[src/rtl/pc_stack_unit.sv]
// Program counter with a return-address stack for call and return.
// Commands are prioritised: reset, stall, ret, call, loadPC, incPC.
module pc_stack_unit #(
    parameter int unsigned               PC_WIDTH     = 32,
    parameter int unsigned               IMM_WIDTH    = 16,
    parameter int unsigned               STACK_DEPTH  = 8,
    parameter logic [PC_WIDTH-1:0]       RESET_VECTOR = '0,
    localparam int unsigned              AW = $clog2(STACK_DEPTH),
    localparam int unsigned              CW = AW + 1
) (
    input  logic                 clk,
    input  logic                 rstn,
    input  logic                 stall,
    input  logic                 incPC,
    input  logic                 loadPC,
    input  logic                 selPC,
    input  logic                 relPC,
    input  logic                 call,
    input  logic                 ret,
    input  logic [IMM_WIDTH-1:0] immediate,
    input  logic [PC_WIDTH-1:0]  rd_data,
    output logic [PC_WIDTH-1:0]  wire_PC,
    output logic                 stack_empty,
    output logic                 stack_full,
    output logic [CW-1:0]        stack_cnt,
    output logic                 ovf_err,
    output logic                 unf_err
);

    logic [PC_WIDTH-1:0] pc_q, pc_d;
    logic [CW-1:0]       cnt_q, cnt_d;
    logic                ovf_q, ovf_d;
    logic                unf_q, unf_d;
    logic [PC_WIDTH-1:0] stack_q [STACK_DEPTH];

    logic [PC_WIDTH-1:0] pc_inc;
    logic [PC_WIDTH-1:0] imm_sext;
    logic [PC_WIDTH-1:0] imm_zext;
    logic [PC_WIDTH-1:0] target;
    logic [CW-1:0]       cnt_m1;
    logic [AW-1:0]       top_idx;
    logic [AW-1:0]       push_idx;
    logic                empty;
    logic                full;
    logic                push;

    assign pc_inc   = pc_q + PC_WIDTH'(1);
    assign imm_sext = PC_WIDTH'(signed'(immediate));
    assign imm_zext = PC_WIDTH'(immediate);
    assign target   = selPC ? rd_data
                    : (relPC ? pc_q + imm_sext : imm_zext);

    assign empty    = (cnt_q == '0);
    assign full     = (cnt_q == CW'(STACK_DEPTH));
    assign cnt_m1   = cnt_q - CW'(1);
    assign top_idx  = cnt_m1[AW-1:0];
    assign push_idx = cnt_q[AW-1:0];

    always_comb begin
        pc_d  = pc_q;
        cnt_d = cnt_q;
        ovf_d = ovf_q;
        unf_d = unf_q;
        push  = 1'b0;
        if (stall) begin
            pc_d = pc_q;
        end else if (ret) begin
            if (!empty) begin
                pc_d  = stack_q[top_idx];
                cnt_d = cnt_m1;
            end else begin
                pc_d  = pc_inc;
                unf_d = 1'b1;
            end
        end else if (call) begin
            pc_d = target;
            if (!full) begin
                push  = 1'b1;
                cnt_d = cnt_q + CW'(1);
            end else begin
                ovf_d = 1'b1;
            end
        end else if (loadPC) begin
            pc_d = target;
        end else if (incPC) begin
            pc_d = pc_inc;
        end
    end

    always_ff @(posedge clk) begin
        if (rstn) begin
            pc_q  <= RESET_VECTOR;
            cnt_q <= '0;
            ovf_q <= 1'b0;
            unf_q <= 1'b0;
        end else begin
            pc_q  <= pc_d;
            cnt_q <= cnt_d;
            ovf_q <= ovf_d;
            unf_q <= unf_d;
        end
    end

    // Entry storage is not reset; the count alone decides validity.
    always_ff @(posedge clk) begin
        if (!rstn && push) begin
            stack_q[push_idx] <= pc_inc;
        end
    end

    assign wire_PC     = pc_q;
    assign stack_cnt   = cnt_q;
    assign stack_empty = empty;
    assign stack_full  = full;
    assign ovf_err     = ovf_q;
    assign unf_err     = unf_q;

endmodule

[config.mk]
export PLATFORM = ihp-sg13g2
export DESIGN_NAME = pc_stack_unit
export DESIGN_NICKNAME = d
export VERILOG_FILES = /design/src/rtl/pc_stack_unit.sv
export SDC_FILE = /design/constraint.sdc
export NUM_CORES = 1
export LEC_CHECK = 0
export BUFFER_PORTS_ARGS = -buffer_cell sg13g2_buf_4
export CORE_ASPECT_RATIO = 0.5
export CORE_MARGIN = 24
export CORE_UTILIZATION = 35
export CTS_BUF_LIST = sg13g2_buf_8
export CTS_CLUSTER_SIZE = 5
export DETAILED_ROUTE_END_ITERATION = 8
export PLACE_DENSITY = 0.5
export RECOVER_POWER = 25
export SYNTH_ARGS = -nofsm -noshare
export SYNTH_HDL_FRONTEND = slang
export SYNTH_SLANG_ARGS = --single-unit
[constraint.sdc]
create_clock -name clk -period 2.8 [get_ports clk]
set_input_delay 0 -clock clk [delete_from_list [all_inputs] [get_ports clk]]
set_output_delay 0 -clock clk [all_outputs]
set_load 0.03 [all_outputs]
==> results of run 1 <==
area by class of cell:
class / count / area [sq um]
fillers: 5492 / 51600
multi-input cells: 1375 / 14600
flip-flops and latches: 294 / 14400
repair buffers: 355 / 3130
tie cells: 294 / 2130
clock buffers: 81 / 1910
inverters: 45 / 245
clock inverters: 1 / 5.44
tightest hold or removal path, stage by stage:
cell and delay, ns:
buf_4 0.10, nor2_1 0.08, o21ai_1 0.09, a21oi_1 0.04
power breakdown:
group	switching [uW]	internal, uW	total, uW
Combinational	1010	702	1710
Sequential	151	6180	6330
Clock	1330	2120	3450
Total	2490	8990	11500
state kept, by name (all words and copies together) (netlist names):
register / cells
unf_err: 1
stack_q: 256
ovf_err: 1
wire_PC: 32
stack_cnt: 4
routing by layer:
metal | wire length (microns) | track usage
Metal5 | 53 | 0
Metal3 | 41500 | 0.160
Metal4 | 984 | 0
Metal2 | 37100 | 0.173
synthesized netlist by cell type, types with 26 or more instances:
| master | instances |
|---|---|
| o21ai_1 | 337 |
| nand2_1 | 307 |
| dfrbpq_1 | 294 |
| buf_1 | 181 |
| nor2_1 | 125 |
| a21oi_1 | 114 |
| mux4_1 | 55 |
| buf_2 | 47 |
| inv_1 | 45 |
| xnor2_1 | 44 |
| nand3_1 | 39 |
| mux2_1 | 36 |
| a221oi_1 | 35 |
| nand2b_1 | 33 |
| nor3_1 | 29 |
| nand4_1 | 26 |
stage by stage:
stage	instances	setup WS [ns]	hold WS [ns]
after detailed placement	2350	0.424	0.272
final	2445	0.256	0.00811
after floorplan	2255	0.689	0.186
after CTS	2445	0.261	0.00114
after global routing	2445	0.0650	0.0152
after global placement	2350	0.467	0.269
kinds of logic (layout without fill, tap and decap cells):
family | Yosys count | after routing | synth area share
other cells | 1 | 294 | 0.000231
xor+xnor | 66 | 66 | 0.0305
mux | 91 | 91 | 0.0876
simple gates | 689 | 689 | 0.184
buf+inv | 292 | 482 | 0.0753
flops | 294 | 294 | 0.459
compound gates | 529 | 529 | 0.163
worst paths after layout:
check	endpoint	slack, ns	cells past startpoint
max	wire_PC[26]$_SDFFE_PP0P_	0.26	11
min	wire_PC[15]$_SDFFE_PP0P_	0.008	4
max reg2reg	wire_PC[26]$_SDFFE_PP0P_	0.26	11
min reg2reg	stack_q[3][30]$_DFFE_PP_	0.28	2
what timing repair did:
| item | in CTS | in global routing |
|---|---|---|
| setup endpoints to repair | 0 | 0 |
| resized for setup | 0 | 0 |
| hold buffers | 13 | 0 |
| hold endpoints to repair | 14 | 0 |
| setup buffers | 0 | 0 |
==> flow_summary.toml, run 1 <==
[status]
status = "finished, violations left"
failed_checks = "fanout limit"

[floorplan]
core-area_sq_um = 88000
row_count = 55
io_pins = 97
die_h_microns = 260
die-area_sq_um = 122000
start_util = 0.357
die_x_microns = 471
nWellTaps = 0

[placed_design]
port_buffers = 96
gp_congestion = 0.485
hpwl_microns = 63000
dpl_cell_area_sq_um = 34600

[setup_path]
critPathLaunch = "wire_PC[2]$_SDFFE_PP0P_"
cpMaxStageDelayCell = "dlygate4sd3_1"
critPathMaxFanout = 6
crit_buf_inv = 2
cpMostUsedCell = "and4_1"
crit_path_cell_trace = "buf_1 > and4_1 > and4_1 > and4_1 > and3_2 > xnor2_1 > a21oi_1 > a221oi_1 > o21ai_1 > a21o_1 > dlygate4sd3_1"
cp-end-kind = "flop"
required_ns = 3.02
cpPeakStageDelay_ns = 0.37
worstSetupStartpointType = "flop"
r2r-start = "wire_PC[2]$_SDFFE_PP0P_"
critPathTopFamily = "simple AND/OR/NAND/NOR gates"
critical_path_class = "flop to flop"
worstPathArrival_ns = 2.77

[timing]
worstMarginPinSlew_ns = 0.640
slew_violations = 0
finalSetupViolCount = 0
hold_viol = 0
rsz0062_at_grt = "no"
drv_fanout = 1
skew_ns = 0.0146
tns_ns = 0
final.period_utilization = 0.909
timing.fmax_mhz = 393
period_needed_ns = 2.54
relSlewSlack = 0.745

[clocking]
cts_sinks = 294
clkLatencyLatePin_ns = 0.35
cts_buffers = 76
cts_tree = "done"
cts-root-buf = "buf_8"
clockBufferDepth = 3
htreeDepth = 4
cts.clk_slew.worst_paths_ns = 0.03

[yosys]
yosys_warnings = 1
syn_area_per_cell_sq_um = 16.0
netlist.area_leader.share = 0.459
ys_types = 37
ys_seq_area_frac = 0.459
postSynthCellCount = 1962
synthTopCellsByArea = "dfrbpq_1 (46%), o21ai_1 (9.7%), nand2_1 (7.1%)"
synth_area_sq_um = 31400
ys_ff_latch = 294
synth_area_leader_cell = "dfrbpq_1"
yosys_most_used_dff = "dfrbpq_1"

[finish]
final_common_cell = "o21ai_1"
diodes = 0
design_area_sq_um = 36400
drive_above_1_share = 0.0626
mostFrequentLayoutCells = "o21ai_1 (337), nand2_1 (307), dfrbpq_1 (294), tiehi (294), buf_1 (276)"
post-route-util = 0.414
syn2layout_area_growth_pct = 16.1
layout.nets = 2498

[drt]
drt_wl_total_microns = 79600
drtAntennaViolNets = 0
vias_per_cell = 6.10
vias = 14907
firstDrtPassIters = 4
wl_per_cell_microns = 32.6
drc = 0
drtIter0Drc = 718

[power]
p_total_uw = 11500
ir_worst_vdd_uv = 8890
leakage_uw = 3.38
powerDensity_nw_per_um2 = 315

[grt]
grt_pass1_wl_microns = 118000
grt_max_degree = 17
grt_pass1_vias = 15788
track_usage = 0.0832
grt_overflow = 0
antenna_found_initial = 0

[worst_hold_path]
min_path_type = "input pin to flop"
hp-start = "selPC"

[flow_run]
maxCapViolCount = 0
No activity file was read; power rests on OpenSTA's default activity.
==> run 2, diff against run 1 <==
--- a/config.mk
+++ b/config.mk
@@ -6,6 +6,7 @@
 export NUM_CORES = 1
 export LEC_CHECK = 0
 export BUFFER_PORTS_ARGS = -buffer_cell sg13g2_buf_4
+export CAP_MARGIN = 20
 export CORE_ASPECT_RATIO = 0.5
 export CORE_MARGIN = 24
 export CORE_UTILIZATION = 35
==> constraint.sdc (replaced) <==
create_clock -name clk -period 2.8 [get_ports clk]
set_input_delay 0.56 -clock clk [delete_from_list [all_inputs] [get_ports clk]]
set_output_delay 0.56 -clock clk [all_outputs]
set_load 0.03 [all_outputs]
==> flow_summary.toml, run 2 (same netlist as run 1, synthesis figures left out) <==
[clocking]
cts-root-buf = "buf_8"
post-cts-setup-buffer-count = 0
htreeDepth = 4
cts.clk_slew.worst_paths_ns = 0.03
cts_tree = "done"
clkLatencyLatePin_ns = 0.34
clockBufferDepth = 3
cts_buffers = 76
cts_resized = 0
cts_hold_buf = 0
cts_sinks = 294

[status]
status = "finished, violations left"
failed_checks = "fanout limit"

[placed_design]
place_inst = 2372
hpwl_microns = 62800
port_buffers = 96
gp_congestion = 0.485

[drt]
vias_per_cell = 6.10
drtAntennaViolNets = 0
drtIter0Drc = 696
vias = 14973
wl_per_cell_microns = 32.7
firstDrtPassIters = 7
drc = 0
drt_wl_total_microns = 80200

[finish]
post-route-util = 0.414
instances_no_fill = 2454
layout.nets = 2507
syn2layout_area_growth_pct = 16.1
largest_register_ffs = 256
mostFrequentLayoutCells = "o21ai_1 (337), nand2_1 (307), dfrbpq_1 (294), tiehi (294), buf_1 (285)"
regArea_sq_um = 14400
final_common_cell = "o21ai_1"
multiInputGateArea_sq_um = 14600
top_register = "stack_q"
fill_cells = 5511
drive_above_1_share = 0.0676
diodes = 0

[timing]
rsz0062_at_grt = "no"
period_needed_ns = 2.29
relSlewSlack = 0.738
worstMarginPinSlew_ns = 0.657
skew_ns = 0.0182
timing.fmax_mhz = 437
hold_viol = 0
final.period_utilization = 0.817
drv_fanout = 1
slew_violations = 0
tns_ns = 0
finalSetupViolCount = 0

[grt]
track_usage = 0.0840
grt_pass1_vias = 15763
grt_pass1_wl_microns = 119000
grt_max_degree = 17
grt_overflow = 0
antenna_found_initial = 0

[floorplan]
die_x_microns = 471
nWellTaps = 0
core-area_sq_um = 88000
die_h_microns = 260
row_count = 55
io_pins = 97
die-area_sq_um = 122000
start_util = 0.357

[power]
p_sw_uw = 2500
swShare = 0.217
leakage_uw = 3.38
ir_worst_vdd_uv = 5810
powerDensity_nw_per_um2 = 316
clkPwrFrac = 0.300
p_total_uw = 11500
combPwrFrac = 0.151
intPower_uw = 9000
power_frac_seq = 0.549

[setup_path]
r2r-start = "stack_cnt[0]$_SDFFE_PP0P_"
critPathLaunch = "stack_cnt[0]$_SDFFE_PP0P_"
worstPathArrival_ns = 2.50
critPathMaxFanout = 7
cp-end-kind = "flop"
critical_path_class = "flop to flop"
worstSetupStartpointType = "flop"
required_ns = 3.01

[flow_run]
maxCapViolCount = 0

[worst_hold_path]
min_path_type = "flop to flop"
hp-start = "stack_q[7][8]$_DFFE_PP_"
## run 2: cell types whose count changed in the layout (fill, tap and decap cells not counted)
cell	previous run	this run
buf_2	8	15
buf_4	58	63
dlygate4sd3_1	13	0
buf_1	276	285
buf_8	81	82
## run 2: critical path, stage by stage (launching register included)
cell	delay, ns
dfrbpq_1	0.32
nor4_1	0.58
buf_1	0.28
and2_1	0.24
nor2_1	0.24
o21ai_1	0.27
nor4_1	0.11
nor3_1	0.10
## run 2: cell type report
cell class | instances | share of cell area
Tie cell | 294 | 0.0585
Inverter | 45 | 0.00672
Clock buffer | 81 | 0.0524
Sequential cell | 294 | 0.395
Multi-Input combinational cell | 1375 | 0.401
Timing Repair Buffer | 364 | 0.0862
Clock inverter | 1 | 0.000149
## run 2: power by group through the flow
stage / Clock [uW] / Sequential, uW / Combinational (uW)
after detailed placement: 0 / 6370 / 1770
after floorplan: 0 / 6350 / 1200
after global placement: 0 / 6370 / 1760
after global routing: 3680 / 6350 / 1910
after CTS: 3470 / 6330 / 1770
final: 3450 / 6320 / 1740
## run 2: worst paths after layout
kind / to / slack, ns / cells after the start
worst max-delay path: wire_PC[23]$_SDFFE_PP0P_ / 0.51 / 7
worst min-delay path: stack_q[7][8]$_DFFE_PP_ / 0.28 / 2
worst max register to register: wire_PC[23]$_SDFFE_PP0P_ / 0.51 / 7
worst min register to register: stack_q[7][8]$_DFFE_PP_ / 0.28 / 2
## run 2: routing by layer
layer   share of wire  vias up  wire length, microns  global-route usage
Metal1              -     7766                     -                   -
Metal2           0.46     6966                 36700               0.174
Metal3           0.52      233                 42000               0.162
Metal4          0.018        8                  1460             0.00101
Metal5        0.00060        -                    48                   0
## run 2: stage by stage
step / hold slack [ns] / area (sq um) / setup WS, ns
6_report: 0.279 / 36400 / 0.513
5_1_grt: 0.293 / 36400 / 0.232
4_1_cts: 0.281 / 36700 / 0.460
3_5_place_dp: 0.273 / 34800 / 0.286
3_3_place_gp: 0.268 / 34800 / 0.303
2_1_floorplan: 0.260 / 33500 / 0.689
==> run 3, diff against run 2 <==
--- a/config.mk
+++ b/config.mk
@@ -13,7 +13,7 @@
 export CTS_BUF_LIST = sg13g2_buf_8
 export CTS_CLUSTER_SIZE = 5
 export DETAILED_ROUTE_END_ITERATION = 8
-export PLACE_DENSITY = 0.5
+export PLACE_DENSITY = 0.52
 export RECOVER_POWER = 25
 export SYNTH_ARGS = -nofsm -noshare
 export SYNTH_HDL_FRONTEND = slang
==> constraint.sdc (replaced) <==
create_clock -name clk -period 2 [get_ports clk]
set_input_delay 0.4 -clock clk [delete_from_list [all_inputs] [get_ports clk]]
set_output_delay 0.4 -clock clk [all_outputs]
set_load 0.03 [all_outputs]
==> flow_summary.toml, run 3 (same netlist as run 1, synthesis figures left out) <==
[status]
status = "finished, violations left"
failed_checks = "fanout limit"

[timing]
period_needed_ns = 1.96
hold_slack_ns = 0.235
slew_violations = 0
relSlewSlack = 0.764
drv_fanout = 1
hold_viol = 0
worstMarginPinSlew_ns = 0.591
skew_ns = 0.0170
finalSetupViolCount = 0
rsz0062_at_grt = "yes"
timing.fmax_mhz = 511
final.period_utilization = 0.978

[flow_run]
maxCapViolCount = 0

[floorplan]
die_h_microns = 260
row_count = 55
io_pins = 97
die-area_sq_um = 122000
die_x_microns = 471
start_util = 0.357
nWellTaps = 0
core-area_sq_um = 88000

[setup_path]
crit_path_cell_trace = "a22oi_1 > or4_1 > a22oi_1 > a221oi_1 > buf_2 > o21ai_1 > buf_4 > mux2_1 > xnor2_1 > a221oi_1 > a21oi_1"
reg2regPathDepth = 11
required_ns = 2.22
worstPathArrival_ns = 2.17
critical_path_class = "flop to flop"
critPathMaxFanout = 8
cpMaxStageDelayCell = "or4_1"
critPathTopFamily = "compound AO/OA/AOI/OAI gates"
worstSetupStartpointType = "flop"
path_depth = 11
cpPeakStageDelay_ns = 0.23
crit_buf_inv = 2
cp-end-kind = "flop"

[grt]
track_usage = 0.0824
grt_pass1_wl_microns = 118000
grt_overflow = 0
grt_max_degree = 17
antenna_found_initial = 0
grt_pass1_vias = 15927

[drt]
drt_wl_total_microns = 79300
wl_per_cell_microns = 31.0
drc = 0
firstDrtPassIters = 5
drtIter0Drc = 762
metal2_length_microns = 37400
wl_metal3_microns = 40700
vias_per_cell = 5.98
wl_metal4_microns = 1220
vias = 15281
drtAntennaViolNets = 0

[clocking]
cts-root-buf = "buf_8"
clockBufferDepth = 3
cts_buffers = 76
htreeDepth = 4
cts_tree = "done"
cts.clk_slew.worst_paths_ns = 0.03
clkLatencyLatePin_ns = 0.34
cts_sinks = 294

[worst_hold_path]
hold_depth = 2
min_path_type = "input pin to flop"

[power]
p_total_uw = 16200
ir_worst_vdd_uv = 17200
leakage_uw = 3.32
powerDensity_nw_per_um2 = 432

[finish]
layout.nets = 2607
top_register = "stack_q"
post-route-util = 0.426
drive_above_1_share = 0.0907
diodes = 0
design_area_sq_um = 37500
fill_cells = 5512
mostFrequentLayoutCells = "o21ai_1 (337), buf_1 (331), nand2_1 (306), tiehi (294), dfrbpq_1 (288)"
final_common_cell = "o21ai_1"
syn2layout_area_growth_pct = 19.6
largest_register_ffs = 256

[placed_design]
port_buffers = 96
dpl_cell_area_sq_um = 35700
hpwl_microns = 62500
gp_congestion = 0.483
run 3: cell count changes in the layout (fill, tap and decap cells not counted), moves of 6 or more:
cell / delta
buf_1: +46
buf_2: +32
buf_4: +13
buf_8: +9
dfrbpq_1: -6
dfrbpq_2: +6
run 3: what timing repair did:
action | 4_1_cts | 5_1_grt
resized for setup | 0 | 15
hold buffers | 0 | 0
setup buffers | 2 | 10
pin swaps | 0 | 15
setup endpoints to repair | 1 | 58
endpoints found under the hold margin | 0 | 0
run 3: final cells by class:
cell class	count	area, sq um	share of cell area
Tie cell	294	2130	0.0569
Sequential cell	294	14400	0.384
Clock inverter	4	21.8	0.000580
Inverter	45	245	0.00653
Clock buffer	81	1910	0.0509
Multi-Input combinational cell	1375	14600	0.390
Timing Repair Buffer	464	4170	0.111
run 3: metal layers:
| layer | up-vias | part of all wire | track usage |
|---|---|---|---|
| Metal4 | 4 | 0.015 | 0.00101 |
| Metal3 | 212 | 0.51 | 0.157 |
| Metal5 | - | 0.00042 | 0 |
| Metal1 | 7977 | - | - |
| Metal2 | 7088 | 0.47 | 0.172 |
run 3: final timing paths:
kind                                 start  slack (ns)                        to
hold / removal                        rstn        0.24  wire_PC[25]$_SDFFE_PP0P_
setup reg to reg   wire_PC[0]$_SDFFE_PP0P_        0.04  wire_PC[21]$_SDFFE_PP0P_
setup / recovery   wire_PC[0]$_SDFFE_PP0P_        0.04  wire_PC[21]$_SDFFE_PP0P_
hold reg to reg   stack_q[5][30]$_DFFE_PP_        0.28  stack_q[5][30]$_DFFE_PP_
run 3: per-stage QoR:
stage / setup TNS, ns / instances / worst slack [ns]
6_report: 0 / 2557 / 0.0441
5_1_grt: -0.162 / 2557 / -0.0742
4_1_cts: 0 / 2548 / 0.0541
3_5_place_dp: -2.47 / 2461 / -0.220
3_3_place_gp: -2.06 / 2461 / -0.179
2_1_floorplan: 0 / 2255 / 0.00454
run 3: report_power, final:
group	switching, uW	total, uW	internal (uW)
combinational	1460	2540	1080
sequential	198	8850	8650
clock	1860	4840	2970
total	3520	16200	12700
